<file path="src/rtl/apu_serial_rx.sv">
// UART 8N1 receiver that turns two-byte host frames (address 0x80|idx, then data)
// into one-clock APU register write strobes, plus RX activity and error pulses.
module apu_serial_rx #(
  parameter int OSCRATE  = 12_000_000,
  parameter int BAUDRATE = 9600,
  parameter int LINKTIME = OSCRATE / 10,
  parameter int TIMEOUT  = 16
) (
  input  logic       clk,
  input  logic       rst_n,
  input  logic       rx,
  output logic [4:0] reg_addr,
  output logic [7:0] reg_data,
  output logic       reg_wr,
  output logic       link,
  output logic       frame_err,
  output logic       sync_err
);

  localparam int BITDIV  = OSCRATE / BAUDRATE;
  localparam int DIV_W   = $clog2(BITDIV + 1);
  localparam int TMO_CYC = TIMEOUT * BITDIV;
  localparam int TMO_W   = $clog2(TMO_CYC + 1);
  localparam int LINK_W  = $clog2(LINKTIME + 1);

  // Divider counts down to zero, so loads are one less than the period.
  localparam logic [DIV_W-1:0]  DIV_HALF  = DIV_W'(BITDIV / 2 - 1);
  localparam logic [DIV_W-1:0]  DIV_FULL  = DIV_W'(BITDIV - 1);
  localparam logic [TMO_W-1:0]  TMO_LOAD  = TMO_W'(TMO_CYC);
  localparam logic [LINK_W-1:0] LINK_LOAD = LINK_W'(LINKTIME);

  typedef enum logic [1:0] {IDLE, START, DATA, STOP} bit_state_t;
  typedef enum logic {WAIT_ADDR, WAIT_DATA} frame_state_t;

  logic rx_meta, rx_sync, rx_prev;

  always_ff @(posedge clk or negedge rst_n) begin
    if (!rst_n) begin
      rx_meta <= 1'b1;
      rx_sync <= 1'b1;
      rx_prev <= 1'b1;
    end else begin
      rx_meta <= rx;
      rx_sync <= rx_meta;
      rx_prev <= rx_sync;
    end
  end

  logic start_edge;
  assign start_edge = rx_prev & ~rx_sync;

  bit_state_t       bit_state, bit_state_next;
  logic [DIV_W-1:0] div, div_next;
  logic [2:0]       bit_cnt, bit_cnt_next;
  logic [7:0]       shift, shift_next;
  logic             div_done;
  logic             byte_done;
  logic             stop_ok;

  assign div_done = (div == '0);

  always_ff @(posedge clk or negedge rst_n) begin
    if (!rst_n) begin
      bit_state <= IDLE;
      div       <= '0;
      bit_cnt   <= '0;
      shift     <= '0;
    end else begin
      bit_state <= bit_state_next;
      div       <= div_next;
      bit_cnt   <= bit_cnt_next;
      shift     <= shift_next;
    end
  end

  always_comb begin
    bit_state_next = bit_state;
    div_next       = div;
    bit_cnt_next   = bit_cnt;
    shift_next     = shift;
    byte_done      = 1'b0;
    stop_ok        = 1'b0;
    case (bit_state)
      IDLE: begin
        if (start_edge) begin
          bit_state_next = START;
          div_next       = DIV_HALF;
        end
      end
      START: begin
        if (!div_done) begin
          div_next = div - DIV_W'(1);
        end else if (!rx_sync) begin
          bit_state_next = DATA;
          div_next       = DIV_FULL;
          bit_cnt_next   = '0;
        end else begin
          bit_state_next = IDLE;
        end
      end
      DATA: begin
        if (!div_done) begin
          div_next = div - DIV_W'(1);
        end else begin
          shift_next   = {rx_sync, shift[7:1]};
          div_next     = DIV_FULL;
          bit_cnt_next = bit_cnt + 3'd1;
          if (bit_cnt == 3'd7) bit_state_next = STOP;
        end
      end
      STOP: begin
        if (!div_done) begin
          div_next = div - DIV_W'(1);
        end else begin
          // Return to IDLE on the sample itself so a back-to-back start edge is not missed.
          byte_done      = 1'b1;
          stop_ok        = rx_sync;
          bit_state_next = IDLE;
        end
      end
      default: bit_state_next = IDLE;
    endcase
  end

  frame_state_t     frame_state, frame_state_next;
  logic [4:0]       pend_addr, pend_addr_next;
  logic [TMO_W-1:0] tmo, tmo_next;
  logic [4:0]       reg_addr_next;
  logic [7:0]       reg_data_next;
  logic             reg_wr_next, frame_err_next, sync_err_next;
  logic [LINK_W-1:0] link_cnt;

  always_ff @(posedge clk or negedge rst_n) begin
    if (!rst_n) begin
      frame_state <= WAIT_ADDR;
      pend_addr   <= '0;
      tmo         <= '0;
      reg_addr    <= '0;
      reg_data    <= '0;
      reg_wr      <= 1'b0;
      frame_err   <= 1'b0;
      sync_err    <= 1'b0;
    end else begin
      frame_state <= frame_state_next;
      pend_addr   <= pend_addr_next;
      tmo         <= tmo_next;
      reg_addr    <= reg_addr_next;
      reg_data    <= reg_data_next;
      reg_wr      <= reg_wr_next;
      frame_err   <= frame_err_next;
      sync_err    <= sync_err_next;
    end
  end

  always_comb begin
    frame_state_next = frame_state;
    pend_addr_next   = pend_addr;
    tmo_next         = tmo;
    reg_addr_next    = reg_addr;
    reg_data_next    = reg_data;
    reg_wr_next      = 1'b0;
    frame_err_next   = 1'b0;
    sync_err_next    = 1'b0;
    if (byte_done && !stop_ok) begin
      frame_err_next   = 1'b1;
      frame_state_next = WAIT_ADDR;
    end else if (byte_done) begin
      if (frame_state == WAIT_ADDR) begin
        if (shift[7:5] == 3'b100) begin
          pend_addr_next   = shift[4:0];
          tmo_next         = TMO_LOAD;
          frame_state_next = WAIT_DATA;
        end else begin
          sync_err_next = 1'b1;
        end
      end else begin
        reg_addr_next    = pend_addr;
        reg_data_next    = shift;
        reg_wr_next      = 1'b1;
        frame_state_next = WAIT_ADDR;
      end
    end else if (frame_state == WAIT_DATA && bit_state == IDLE && !start_edge) begin
      // Timeout only runs while the line is quiet; a start edge freezes it.
      if (tmo == '0) frame_state_next = WAIT_ADDR;
      else           tmo_next = tmo - TMO_W'(1);
    end
  end

  always_ff @(posedge clk or negedge rst_n) begin
    if (!rst_n) begin
      link_cnt <= '0;
    end else if (byte_done && stop_ok) begin
      link_cnt <= LINK_LOAD;
    end else if (link_cnt != '0) begin
      link_cnt <= link_cnt - LINK_W'(1);
    end
  end

  assign link = (link_cnt != '0);

endmodule
</file>
<file path="config.mk">
export PLATFORM = asap7
export DESIGN_NAME = apu_serial_rx
export DESIGN_NICKNAME = d
export VERILOG_FILES = /design/src/rtl/apu_serial_rx.sv
export SDC_FILE = /design/constraint.sdc
export NUM_CORES = 1
export LEC_CHECK = 0
export ABC_AREA = 1
export BUFFER_PORTS_ARGS = -buffer_cell BUFx4_ASAP7_75t_R
export CAP_MARGIN = 40
export CORE_MARGIN = 0.75
export CORE_UTILIZATION = 56
export CORNER = BC
export DETAILED_ROUTE_END_ITERATION = 12
export PLACE_DENSITY = 0.78
export SLEW_MARGIN = 20
export SYNTH_ARGS = -nofsm -noshare
export SYNTH_HDL_FRONTEND = slang
export SYNTH_SLANG_ARGS = --single-unit
</file>
<file path="constraint.sdc">
# times in ps, capacitances in fF
create_clock -name clk -period 230 [get_ports clk]
set_clock_uncertainty 10 [all_clocks]
set_input_delay 11.5 -clock clk [delete_from_list [all_inputs] [get_ports clk]]
set_output_delay 11.5 -clock clk [all_outputs]
set_load 0.5 [all_outputs]
</file>
# Word level (Yosys, flattened, before mapping)
# Index checks and enable logic that the tools add are counted.
# classes
n_addsub	4
n_eq_ne	16
n_mux	42
bitwise_logic	4
n_reduce_logical	23
# op_table
operator	count
$mux 15	5
$mux 11	5
$pmux 11 s4	1
$mux 21	2
$reduce_bool 21->1	1
$sub 21x1->21 const B	1
$mux 1	18
$ne 2x2->1 const B	9
$logic_not 15->1	1
$sub 15x1->15 const B	1
$mux 2	6
$logic_not 11->1	1
$sub 11x1->11 const B	1
$reduce_and 5->1	2
$mux 3	3
$pmux 2 s4	1
$reduce_and 4->1	2
$eq 3x3->1 const B	2
$pmux 3 s2	1
$reduce_and 3->1	2
$reduce_bool 2->1	3
$reduce_bool 3->1	2
$eq 2x2->1 const B	2
$logic_and 1x1->1	4
other kinds (9)	13
# word_totals
ff_bits	85
output_inout_bits	17
word_cells	105

# Longest topological paths before layout
# Gate-level depths: netlist (run 1).
# logic_depth
depth_word	7
mapped_depth	10

# Worst setup path before layout (run 1)
# No wires, ideal clock.
# synth_timing
path_type	reg2reg
from	reg div[0]
to	reg tmo[8]
setup_ps	15.0
arrival_ps	231.3
required_time_ps	205.0
path_slack_ps	-26.3
stages_incl_launch_ff	11
path_buffers	1
synth_period_minus_slack_ps	256.3
cell_sequence	DFFASRHQNx1 > NAND2x2 > NOR2x2 > NAND2x2 > NOR2x2 > NAND2x2 > NOR2x2 > NOR2x2 > BUFx12f > OAI21x1 > NAND2x2
# synth_via
elab_chain_len	7
elab_cells_between_ends	14
classes_between	eq/ne: 3; mux: 5; bitwise: 1; reduce/logical: 5
# synth_lines
item	line_no	rtl
from (decl)	53	logic [DIV_W-1:0] div, div_next;
from (signal assigned)	70	div <= div_next;
$logic_not 11->1 (*)	60	assign div_done = (div == '0);
$mux 1	112	if (!div_done) begin
$mux 1	83	case (bit_state)
$logic_not 1->1	164	if (byte_done && !stop_ok) begin
$logic_and 1x1->1	164	
$not 1->1 (no line)	-	
$reduce_and 5->1 (no line)	-	
to (signal assigned)	146	tmo <= tmo_next;
to (decl)	127	logic [TMO_W-1:0] tmo, tmo_next;
# Mark *: on every way between the ends. The rest lies on a longest branch, timed or not.
# A chain may end at the register's enable or synchronous reset.

# Final worst setup path (run 1)
# layout_timing
from	reg div[0]
to	reg bit_state[0]
# layout_via
elab_chain_len	3
elab_cells_between_ends	5
classes_between	eq/ne: 3; reduce/logical: 2
# layout_lines
item	line_no	rtl
$logic_not 11->1 (*)	60	
$ne 2x2->1 (no line)	-	
$reduce_and 5->1 (no line) (*)	-	
to (signal assigned)	69	bit_state <= bit_state_next;
to (decl)	52	bit_state_t bit_state, bit_state_next;
# Marked as above.

==> results.rst, run 1 <==
.. list-table::
   :header-rows: 1

   * - Metric
     - Value
   * - Outcome
     - complete, no violations
   * - Kind of cell adding the most delay to the critical path
     - simple AND/OR/NAND/NOR gates
   * - Warnings, synthesis
     - 1
   * - Synth area leaders
     - DFFASRHQNx1 44%, OAI21x1 7.1%, NAND2x1 5.9%, NAND3x1 5.2%, NOR2x1 4.5%
   * - Post-route core utilization
     - 68.5%
   * - Post-Route Hold Slack
     - 2.51 ps
   * - Worst setup slack for register-to-register paths
     - 2 ps
   * - Count of unique library cells instantiated by Yosys
     - 32
   * - Comb power frac
     - 46.4%
   * - Largest net degree at the start of global routing
     - 50
   * - Yosys top cell by area
     - DFFASRHQNx1
   * - Internal power
     - ~1.1 mW
   * - Cell count after synthesis
     - just over 500
   * - Share of synthesized registers carrying an async set or reset
     - 100%
   * - Clock period minus final worst setup slack
     - 228 ps
   * - Layout-stage area growth over the synthesis result
     - 20.7%
   * - Post-Place Worst Slack
     - 2.40 ps
   * - Dominant synthesized flop cell
     - DFFASRHQNx1
   * - Sequential cell area fraction in the yosys report
     - 43.8%
   * - Number of levels the H-tree was split into
     - 3
   * - FF+latch count, synth
     - 85
   * - TritonCTS buffer count
     - 9
   * - Rel. slew slack
     - 46.0%
   * - Overall via count from detail_route
     - about 4,700
   * - Switch Pwr
     - roughly 700 uW
   * - Achievable Freq
     - 4.39 GHz
   * - Sw frac
     - between 30% and 40%
   * - Half-perimeter wire length after placement
     - between 800 and 900 um
   * - Setup repair after global routing missed its margin
     - yes
   * - First DRT Iteration DRCs
     - 119
   * - Slowest cell on crit path
     - DFFASRHQNx1
   * - Max-slew violation count
     - 0
   * - Worst Hold Depth
     - 5
   * - CTS clk-pin slew, worst paths
     - 20 ps
   * - Final hold viol count
     - 0
   * - Layout Cell Area excl Fill
     - 88.9 um2
   * - Worst r2r path cells
     - 8
   * - Routed WL
     - 1180 um
   * - List of most frequent post-synthesis cells
     - 85 x DFFASRHQNx1, 75 x INVx1, 50 x NAND2x1
   * - Share of the clock period used by the worst path
     - a little under 100%
   * - Critical path required time
     - 256 ps
   * - Pre-Repair DR Iteration Count
     - 2
   * - Clock Sinks
     - 85
   * - Kind of end point of the critical path
     - flop
   * - Clock latency on the worst-skew pair
     - slightly below 50 ps
   * - Routed len/inst
     - 1.54 um
   * - CTS tree
     - done
   * - Global placer's final weighted congestion
     - 0.545
   * - Syn Std Cell Area
     - between 70 and 80 um2
   * - Final setup viols
     - 0
   * - Buffer type at the clock tree root
     - BUFx4
   * - I/O pin count
     - 20
   * - Max incr delay on CP
     - around 50 ps
   * - Non-filler instance count after layout
     - 764
   * - Wire length on M3
     - 633 um
   * - Post-Place Cells
     - approximately 700
   * - Total routed wire length on the M2 layer
     - 443 um
   * - Hold path startpoint
     - rx
   * - Number of nets at the end of the flow
     - ~680
   * - Worst Hold Endpoint
     - rx_meta
   * - Endpoint of the worst-slack reg-to-reg timing path
     - bit_state[0]
   * - Max-capacitance violation count
     - 0
   * - Static Leak
     - 50.7 nW
   * - Area share of the largest cell type after synthesis
     - 43.8%
   * - Arrival @ worst endpoint
     - 254 ps
   * - Count of buffers from port buffering
     - 19
   * - Number of vias per cell after detailed routing
     - 6.17
   * - Clock Power Share
     - between 15 and 20%
   * - Die width
     - 13.0 um
   * - M4 wire length
     - 77 um
   * - Post-synthesis area per instance
     - 0.145 um2
   * - Leading cell type by number of instances after synthesis
     - DFFASRHQNx1
   * - Overall die height
     - 13.0 um
   * - Worst hold-check path type
     - in2reg
   * - Slew at the pin closest to its max-slew limit
     - 173 ps
   * - Global-route wire length before repair
     - a little over 2000 um
   * - Die area
     - about 170 um2
   * - Kind of critical path
     - reg2reg
   * - Gr ovfl total
     - 0
   * - PD cells
     - 20,200 nW/um2
   * - Final-layout fill cell count
     - roughly 640
   * - Seq pwr share
     - 33.8%
   * - VDD IR-drop max
     - between 0.006 and 0.007 V
   * - Post-route worst setup slack
     - 2.27 ps
   * - Ant diodes
     - 0
   * - Placeable core area
     - 130 um2
   * - Maximum fanout along the worst path
     - 11
   * - DR DRC count
     - 0
   * - Fraction of layout cells with a size suffix above 1
     - 28.8%
   * - Via count of the first global-routing pass
     - around 4,600
   * - Clock tree buffer depth
     - 2
   * - Startpoint of the worst register-to-register path
     - div[0]
   * - Remaining antenna violation count
     - 0
   * - Global routing usage summed across all routing layers
     - about a tenth
   * - Type of element launching the critical path
     - flop
   * - Cell area reported after detailed placement
     - 84.3 um2
   * - Critical path, cell by cell
     - NAND2x2 -> NOR2x2 -> NAND2x2 -> NOR2x2 -> BUFx3 -> AO21x1 -> AND2x2 -> XOR2x2
   * - Row count
     - 42
   * - Initial standard-cell utilization of the core
     - 56.7%
   * - WP buf/inv
     - 1
[worst reg2reg max path, delay by kind of cell (launching register included)]
kind,cells,stage delay (ps)
and+or+nand+nor,5,84
DFF,1,51
xor gates and xnor gates,1,24
AOI/OAI and AO/OA,1,23
buffers and inverters,1,23
[metrics by stage]
stage / total power, mW / setup TNS, ps
6_report: 1.80 / 0
5_1_grt: 1.86 / -10.5
4_1_cts: 1.77 / -2.07
3_5_place_dp: 1.38 / 0
3_3_place_gp: 1.37 / 0
2_1_floorplan: 1.26 / -289
[logic make-up (layout without fill, tap and decap cells)]
group	after synthesis	in the layout	synth area share (%)
and+or+nand+nor	190	190	27.9
AOI/OAI and AO/OA	121	121	17.6
buffers and inverters	90	179	6.28
DFF	85	85	43.8
xor gates and xnor gates	20	20	4.36
other	1	85	0.0594
[flip-flops by register name (all words and copies together), names as in the netlist]
signal,count
bit_cnt,3
bit_state,2
div,11
frame_err,1
frame_state,1
link_cnt,21
pend_addr,5
reg_addr,5
reg_data,8
reg_wr,1
rx_meta,1
rx_prev,1
rx_sync,1
shift,8
sync_err,1
tmo,15
[cells in the final DEF (no fill, tap or decap), types with 13 or more instances in the layout]
master	n
BUFx4	27
OAI21x1	45
AND2x2	15
NAND2x2	19
TIEHIx1	85
AND3x1	23
NOR2x1	36
BUFx3	47
NAND2x1	49
INVx1	74
AO21x1	36
OA21x2	19
XOR2x2	15
AOI21x1	13
NAND3x1	24
DFFASRHQNx1	85
[routing by layer]
layer / up-vias / part of all wire (%) / global-route usage, %
M1: 1873 / - / -
M2: 2642 / 38 / 21.0
M3: 175 / 54 / 19.9
M4: 22 / 6.5 / 1.76
M5: 0 / 1.9 / 2.80
M6: 0 / 0 / 0
M7: - / 0 / 0
[power groups by stage]
stage | Sequential (mW) | Combinational, mW | Clock, mW
floorplan | 0.631 | 0.627 | 0
global route | 0.615 | 0.868 | 0.376
CTS | 0.609 | 0.797 | 0.359
global placement | 0.625 | 0.743 | 0
detailed placement | 0.627 | 0.753 | 0
finish | 0.609 | 0.834 | 0.356
[worst max path at each step]
stage | from | to | slack (ps) | depth (start not counted)
after global routing | div[0] | tmo[8] | -2 | 10
after floorplan | div[0] | tmo[10] | -22 | 10
after detailed placement | div[1] | bit_state[0] | 2 | 8
after global placement | div[1] | bit_state[0] | 5 | 8
final | div[0] | bit_state[0] | 2 | 8
after CTS | link_cnt[1] | link | -2 | 8
[area by class of cell]
| class | instances | area (um2) | share of cell area (%) |
|---|---|---|---|
| tap | 84 | 2.45 | 2.76 |
| timing repair buffer | 87 | 8.40 | 9.45 |
| clock buffer | 11 | 1.33 | 1.49 |
| tie | 85 | 3.72 | 4.18 |
| multi-input combinational | 331 | 37.0 | 41.6 |
| inverter | 77 | 3.44 | 3.87 |
| sequential | 85 | 32.2 | 36.2 |
| clock inverter | 4 | 0.365 | 0.410 |
[timing repair]
item | CTS | global route
hold buffers | 10 | 0
resized for setup | 6 | 4
pin swaps | 3 | 7
setup endpoints to repair | 1 | 44
setup buffers | 8 | 14
gates cloned | 0 | 0
hold endpoints to repair | 52 | 0
Power figures use the tool's default switching activity.
==> inputs of run 2 (changes only) <==
--- a/config.mk
+++ b/config.mk
@@ -8,7 +8,7 @@
 export ABC_AREA = 1
 export BUFFER_PORTS_ARGS = -buffer_cell BUFx4_ASAP7_75t_R
 export CAP_MARGIN = 40
-export CORE_MARGIN = 0.75
+export CORE_MARGIN = 1
 export CORE_UTILIZATION = 56
 export CORNER = BC
 export DETAILED_ROUTE_END_ITERATION = 12
==> run 2 against run 1 <==
Effect of this change: global-route usage is 0.68 points lower; critical path depth stayed put; die area is 7.9% higher; routed wire length is 0.51% higher; non-clock buffer count is 5 lower; power is 2.3% lower; maximum frequency hardly changed; first-iteration DRC count is 23% lower.
==> results.rst, run 2 (same netlist as run 1, synthesis figures left out) <==
.. list-table::
   :header-rows: 1

   * - Metric
     - Value
   * - Outcome
     - complete, no violations
   * - Layout-stage area growth over the synthesis result
     - 20.6%
   * - Type of element launching the critical path
     - flop
   * - Remaining antenna violation count
     - 0 (unchanged)
   * - Worst Hold Endpoint
     - rx_meta
   * - Worst hold-check path type
     - in2reg
   * - Static Leak
     - 50.6 nW (-0.37%)
   * - Routed len/inst
     - 1.56 um (+1.0%)
   * - Setup repair after global routing missed its margin
     - yes
   * - Number of levels the H-tree was split into
     - 3 (unchanged)
   * - Global routing usage summed across all routing layers
     - 8.62% (-0.68 points)
   * - Clock Sinks
     - 85 (unchanged)
   * - Final hold viol count
     - 0 (unchanged)
   * - PD cells
     - 19,800 nW/um2 (-2.2%)
   * - Maximum fanout along the worst path
     - 11 (unchanged)
   * - Pre-Repair DR Iteration Count
     - 3 (+1)
   * - Placeable core area
     - 129 um2 (-0.47%)
   * - Global-route wire length before repair
     - 2050 um (+1.4%)
   * - Achievable Freq
     - 4.39 GHz (about the same)
   * - Max-slew violation count
     - 0 (unchanged)
   * - I/O pin count
     - 20 (unchanged)
   * - Max FFs per register
     - 21 (unchanged)
   * - Fraction of layout cells with a size suffix above 1
     - 28.6% (-0.27 points)
   * - Share of the clock period used by the worst path
     - 99.1% (about the same)
   * - Initial standard-cell utilization of the core
     - 57.0% (+0.27 points)
   * - Post-layout total power
     - 1.76 mW (-2.3%)
   * - Endpoint of the worst-slack reg-to-reg timing path
     - bit_state[0]
   * - Count of buffers from port buffering
     - 19 (unchanged)
   * - Row count
     - 42 (unchanged)
   * - Worst setup slack for register-to-register paths
     - 2 ps (about the same)
   * - Post-route worst setup slack
     - 2.09 ps (-0.180 ps)
   * - TritonCTS buffer count
     - 9 (unchanged)
   * - Via count of the first global-routing pass
     - 4,678 (+2.0%)
   * - Largest net degree at the start of global routing
     - 56 (+12%)
   * - Post-Place Cells
     - 717 (-0.14%)
   * - Max-capacitance violation count
     - 0 (unchanged)
   * - Overall die height
     - 13.5 um (+3.9%)
   * - Slew at the pin closest to its max-slew limit
     - 56.1 ps (-117 ps)
   * - VDD IR-drop max
     - 0.00789 V (+13%)
   * - Clock period minus final worst setup slack
     - 228 ps (+0.180 ps)
   * - Kind of end point of the critical path
     - flop
   * - Top register by number of flip-flops
     - link_cnt
   * - Largest registers in the final layout
     - link_cnt: 21 flops, tmo: 15 flops, div: 11 flops
   * - Cell area reported after detailed placement
     - 84.1 um2 (-0.24%)
   * - Final setup viols
     - 0 (unchanged)
   * - Hold path startpoint
     - rx
   * - Overall via count from detail_route
     - 4,730 (+0.38%)
   * - CTS clk-pin slew, worst paths
     - 19 ps (about the same)
   * - Most used cells in the layout excluding fill and tap cells
     - 85 x DFFASRHQNx1, 85 x TIEHIx1, 74 x INVx1, 49 x NAND2x1, 45 x OAI21x1
   * - First DRT Iteration DRCs
     - 92 (-23%)
   * - DR DRC count
     - 0 (unchanged)
   * - Ant diodes
     - 0 (unchanged)
   * - CTS tree
     - done
   * - Clock tree buffer depth
     - 2 (unchanged)
   * - Clock latency on the worst-skew pair
     - 49 ps (about the same)
   * - Slowest cell on crit path
     - DFFASRHQNx1
   * - Arrival @ worst endpoint
     - 253 ps (about the same)
   * - Die width
     - 13.5 um (+3.9%)
   * - Critical path, cell by cell
     - NAND2x1 -> NOR2x1 -> NAND2x2 -> NOR2x2 -> BUFx3 -> AO21x1 -> AND2x2 -> XOR2x2
   * - Kind of critical path
     - reg2reg
   * - Critical path required time
     - 255 ps (about the same)
   * - Half-perimeter wire length after placement
     - 846 um (+1.8%)
   * - Post-Place Worst Slack
     - 2.58 ps (+0.179 ps)
   * - Die area
     - 181 um2 (+7.9%)
   * - Rel. slew slack
     - 82.5% (+36 points)
   * - Layout Cell Area excl Fill
     - 88.8 um2 (-0.11%)
   * - Buffer type at the clock tree root
     - BUFx4
   * - Startpoint of the worst register-to-register path
     - div[7]
   * - Max incr delay on CP
     - 47 ps (-5 ps)
   * - Non-filler instance count after layout
     - 760 (-0.52%)
   * - Worst Hold Depth
     - 5 (unchanged)
   * - Worst r2r path cells
     - 8 (unchanged)
   * - Number of vias per cell after detailed routing
     - 6.22 (+0.91%)
   * - Global placer's final weighted congestion
     - 0.524 (-3.8%)
   * - Gr ovfl total
     - 0 (unchanged)
   * - Number of nets at the end of the flow
     - 674 (-0.74%)
   * - Final sum of negative setup slack
     - 0 ps (unchanged)
   * - Routed WL
     - 1180 um (+0.51%)
## run 2: cell count changes in the layout (fill, tap and decap cells not counted), sizes merged
cell  delta
INV      +1
BUF      -5
## run 2: critical path: cells and delay by family (launching register included)
kind            cells  cell delay, ps
flops               1              47
compound gates      1              22
buf+inv             1              23
xor+xnor            1              24
simple gates        5              88
## run 2: repair_timing
item                                    in CTS  in global routing
hold buffers                                10                  0
hold endpoints to repair                    57                  0
endpoints found under the setup margin       2                 34
pin swaps                                    3                  7
setup buffers                                9                  6
gates cloned                                 0                  1
gates resized for setup                      6                  9
## run 2: layer usage
metal | vias to the layer above | global-route usage, % | wire length, um
M1 | 1864 | - | -
M2 | 2671 | 18.4 | 433
M3 | 175 | 19.0 | 641
M4 | 20 | 1.79 | 82
M5 | 0 | 2.77 | 25
M6 | 0 | 0 | 0
M7 | - | 0 | 0
## run 2: worst max-delay path by stage
stage	from	end	slack [ps]
after floorplan	div[0]	tmo[10]	-22
after global placement	div[1]	bit_state[0]	5
after detailed placement	div[1]	bit_state[0]	3
after CTS	link_cnt[1]	link	-3
after global routing	div[0]	bit_state[0]	-3
final	div[7]	bit_state[0]	2
## run 2: report_power, final
part	switching [mW]	leakage (nW)	internal (mW)
registers	0.0872	8.95	0.524
clock network	0.199	1.19	0.132
logic	0.407	40.4	0.408
## run 2: layout make-up
type | instances | area, um2
repair buffers | 82 | 8.34
inverters | 77 | 3.44
clock buffers | 11 | 1.17
well taps | 84 | 2.45
fillers | 620 | 40.4
multi-input cells | 331 | 37.0
tie cells | 85 | 3.72
flip-flops and latches | 85 | 32.2
clock inverters | 5 | 0.423
## run 2: through the flow
stage          hold slack, ps  util, %
5_1_grt                 0.443     68.7
2_1_floorplan           -24.3        -
6_report                 3.43     68.7
3_3_place_gp             7.73     65.1
4_1_cts                  1.22     67.7
3_5_place_dp             7.80     65.1
==> inputs of run 3 (changes only) <==
--- a/config.mk
+++ b/config.mk
@@ -5,7 +5,6 @@
 export SDC_FILE = /design/constraint.sdc
 export NUM_CORES = 1
 export LEC_CHECK = 0
-export ABC_AREA = 1
 export BUFFER_PORTS_ARGS = -buffer_cell BUFx4_ASAP7_75t_R
 export CAP_MARGIN = 40
 export CORE_MARGIN = 1
==> run 3 against run 2 <==
Effect of this change: critical path depth decreased by 4; clock-buffer cell count unchanged; hold slack improved by 0.28 ps.
==> results.rst, run 3 <==
.. list-table::
   :header-rows: 1

   * - Metric
     - Value
   * - Global routing usage summed across all routing layers
     - 8.88% (+0.26 points)
   * - Warnings, synthesis
     - 1 (unchanged)
   * - Leading cell type by number of instances after synthesis
     - DFFASRHQNx1
   * - Routed WL
     - 1140 um (-3.2%)
   * - Half-perimeter wire length after placement
     - 800 um (-5.5%)
   * - Ant diodes
     - 0 (unchanged)
   * - Die width
     - 12.8 um (-4.9%)
   * - Pre-Repair DR Iteration Count
     - 3 (unchanged)
   * - Final-layout fill cell count
     - 588 (-5.2%)
   * - Clock latency on the worst-skew pair
     - 48 ps (about the same)
   * - Largest registers in the final layout
     - link_cnt: 21 flops, tmo: 15 flops, div: 11 flops
   * - Worst hold-check path type
     - in2reg
   * - Via count of the first global-routing pass
     - 4,061 (-13%)
   * - CTS clk-pin slew, worst paths
     - 20 ps (about the same)
   * - Count of unique library cells instantiated by Yosys
     - 35 (+9.4%)
   * - Placeable core area
     - 113 um2 (-12%)
   * - Global-route wire length before repair
     - 1930 um (-5.8%)
   * - Fraction of layout cells with a size suffix above 1
     - 33.0% (+4.5 points)
   * - Arrival @ worst endpoint
     - 201 ps (-53 ps)
   * - Post-route core utilization
     - 69.8% (+1.0 points)
   * - Final hold viol count
     - 0 (unchanged)
   * - Synth area leaders
     - DFFASRHQNx1 49%, AND2x2 4.3%, AOI21x1 4.1%, OA21x2 4.1%, AND3x1 3.9%
   * - Yosys top cell by area
     - DFFASRHQNx1
   * - Slew at the pin closest to its max-slew limit
     - 78.3 ps (+22.2 ps)
   * - Total routed wire length on the M2 layer
     - 430 um (-0.69%)
   * - Static Leak
     - 45.0 nW (-11%)
   * - Achievable Freq
     - 4.50 GHz (+2.6%)
   * - FF+latch count, synth
     - 85 (unchanged)
   * - Initial standard-cell utilization of the core
     - 57.8% (+0.77 points)
   * - Non-filler instance count after layout
     - 659 (-13%)
   * - VDD IR-drop max
     - 0.0164 V (+110%)
   * - Clock period minus final worst setup slack
     - 222 ps (-5.68 ps)
   * - PD cells
     - 19,900 nW/um2 (+0.73%)
   * - Number of vias per cell after detailed routing
     - 6.73 (+8.2%)
   * - Buffer type at the clock tree root
     - BUFx4
   * - Syn Std Cell Area
     - 65.4 um2 (-11%)
   * - Post-route worst setup slack
     - 7.78 ps (+5.68 ps)
   * - Cell count after synthesis
     - 429 (-15%)
   * - Area share of the largest cell type after synthesis
     - 49.3% (+5.5 points)
   * - Overall die height
     - 12.8 um (-4.9%)
   * - Max-capacitance violation count
     - 0 (unchanged)
   * - Final setup viols
     - 0 (unchanged)
   * - Rel. slew slack
     - 75.5% (-6.9 points)
   * - Multi-input combinational cell area
     - 30.0 um2 (-19%)
   * - Outcome
     - complete, no violations
   * - Gr ovfl total
     - 0 (unchanged)
   * - Setup repair after global routing missed its margin
     - no
   * - Post-Route Hold Slack
     - 3.70 ps (+0.277 ps)
   * - Most used cells in the layout excluding fill and tap cells
     - 85 x DFFASRHQNx1, 85 x TIEHIx1, 48 x INVx1, 38 x BUFx3, 32 x AND2x2
   * - Post-Place Worst Slack
     - 8.35 ps (+5.77 ps)
   * - Number of nets at the end of the flow
     - 579 (-14%)
   * - Max-slew violation count
     - 0 (unchanged)
   * - Sequential cell area fraction in the yosys report
     - 49.3% (+5.5 points)
   * - Clock tree buffer depth
     - 2 (unchanged)
   * - Share of the clock period used by the worst path
     - 96.6% (-2.5 points)
   * - Overall via count from detail_route
     - 4,436 (-6.2%)
   * - Share of synthesized registers carrying an async set or reset
     - 100% (unchanged)
   * - Routed len/inst
     - 1.74 um (+12%)
   * - CTS tree
     - done
   * - Critical path required time
     - 209 ps (-47 ps)
   * - Row count
     - 39 (-7.1%)
   * - Sequential cell area
     - 32.2 um2 (unchanged)
   * - Top register by number of flip-flops
     - link_cnt
   * - I/O pin count
     - 20 (unchanged)
   * - Clock Sinks
     - 85 (unchanged)
   * - First DRT Iteration DRCs
     - 100 (+8.7%)
   * - List of most frequent post-synthesis cells
     - 85 x DFFASRHQNx1, 48 x INVx1, 32 x AND2x2
   * - Largest net degree at the start of global routing
     - 54 (-3.6%)
   * - Post-synthesis area per instance
     - 0.152 um2 (+4.9%)
   * - Type of element launching the critical path
     - flop
   * - M4 wire length
     - 97 um (+18%)
   * - Number of levels the H-tree was split into
     - 3 (unchanged)
   * - Final sum of negative setup slack
     - 0 ps (unchanged)
   * - Layout-stage area growth over the synthesis result
     - 20.8%
   * - Max FFs per register
     - 21 (unchanged)
   * - Dominant synthesized flop cell
     - DFFASRHQNx1
   * - Remaining antenna violation count
     - 0 (unchanged)
   * - TritonCTS buffer count
     - 9 (unchanged)
   * - Maximum fanout along the worst path
     - 13 (+2)
   * - Post-Place Cells
     - 624 (-13%)
   * - Count of buffers from port buffering
     - 19 (unchanged)
   * - Kind of end point of the critical path
     - output port
   * - Kind of critical path
     - reg2out
   * - Die area
     - 164 um2 (-9.6%)
   * - Wire length on M3
     - 599 um (-6.6%)
   * - DR DRC count
     - 0 (unchanged)
   * - Global placer's final weighted congestion
     - 0.527 (+0.42%)
run 3: final timing paths:
kind / cells after the start / slack (ps) / startpoint / end
setup reg to reg: 6 / 8 / tmo[3] / tmo[14]
min in group asynchronous: 6 / 10 / rst_n / rx_prev
max in group asynchronous: 7 / 122 / rst_n / link_cnt[19]
hold / removal: 5 / 4 / rx / rx_meta
setup / recovery: 4 / 8 / link_cnt[16] / link
hold reg to reg: 1 / 22 / rx_meta / rx_sync
run 3: kinds of logic after synthesis:
kind of cell / Yosys count / synth area share, %
and+or+nand+nor: 150 / 21.9
AOI/OAI and AO/OA: 110 / 19.5
DFF: 85 / 49.3
buffers and inverters: 68 / 5.62
xor gates and xnor gates: 14 / 3.44
adders and majority gates: 1 / 0.201
other: 1 / 0.0669
run 3: area by class of cell:
class	instances	share of cell area [%]
well taps	78	2.88
inverters	48	2.66
tie cells	85	4.71
clock buffers	11	1.68
multi-input cells	275	38.0
clock inverters	5	0.499
flip-flops and latches	85	40.8
repair buffers	72	8.73
run 3: layer usage:
metal,track usage [%],share of wire [%],up-vias
M1,-,-,1678
M2,21.5,38,2517
M3,18.3,52,223
M4,1.46,8.5,18
M5,2.18,1.6,0
M6,0,0,0
M7,0,0,-
run 3: what timing repair did:
action                                 4_1_cts  5_1_grt
setup buffers                                2        6
endpoints found under the hold margin       55        0
resized for setup                            6        2
pin swaps                                    2        5
hold buffers                                10        0
setup endpoints to repair                    1        2
run 3: report_power, final:
part	leakage [nW]	switching, mW	internal [mW]
clock network	1.34	0.201	0.155
logic	34.7	0.291	0.323
registers	8.97	0.0854	0.519
total	45.0	0.577	0.997
run 3: worst max-delay path: stages (launching register included):
cell         delay, ps
DFFASRHQNx1         53
AND4x2              34
NAND3x2             19
OR2x6               27
BUFx4               19
run 3: metrics by stage:
stage | area [um2] | total power [mW]
after floorplan | 69.1 | 1.07
after global placement | 74.9 | 1.14
after detailed placement | 74.9 | 1.15
after CTS | 78.1 | 1.54
after global routing | 79.0 | 1.62
final | 79.0 | 1.57
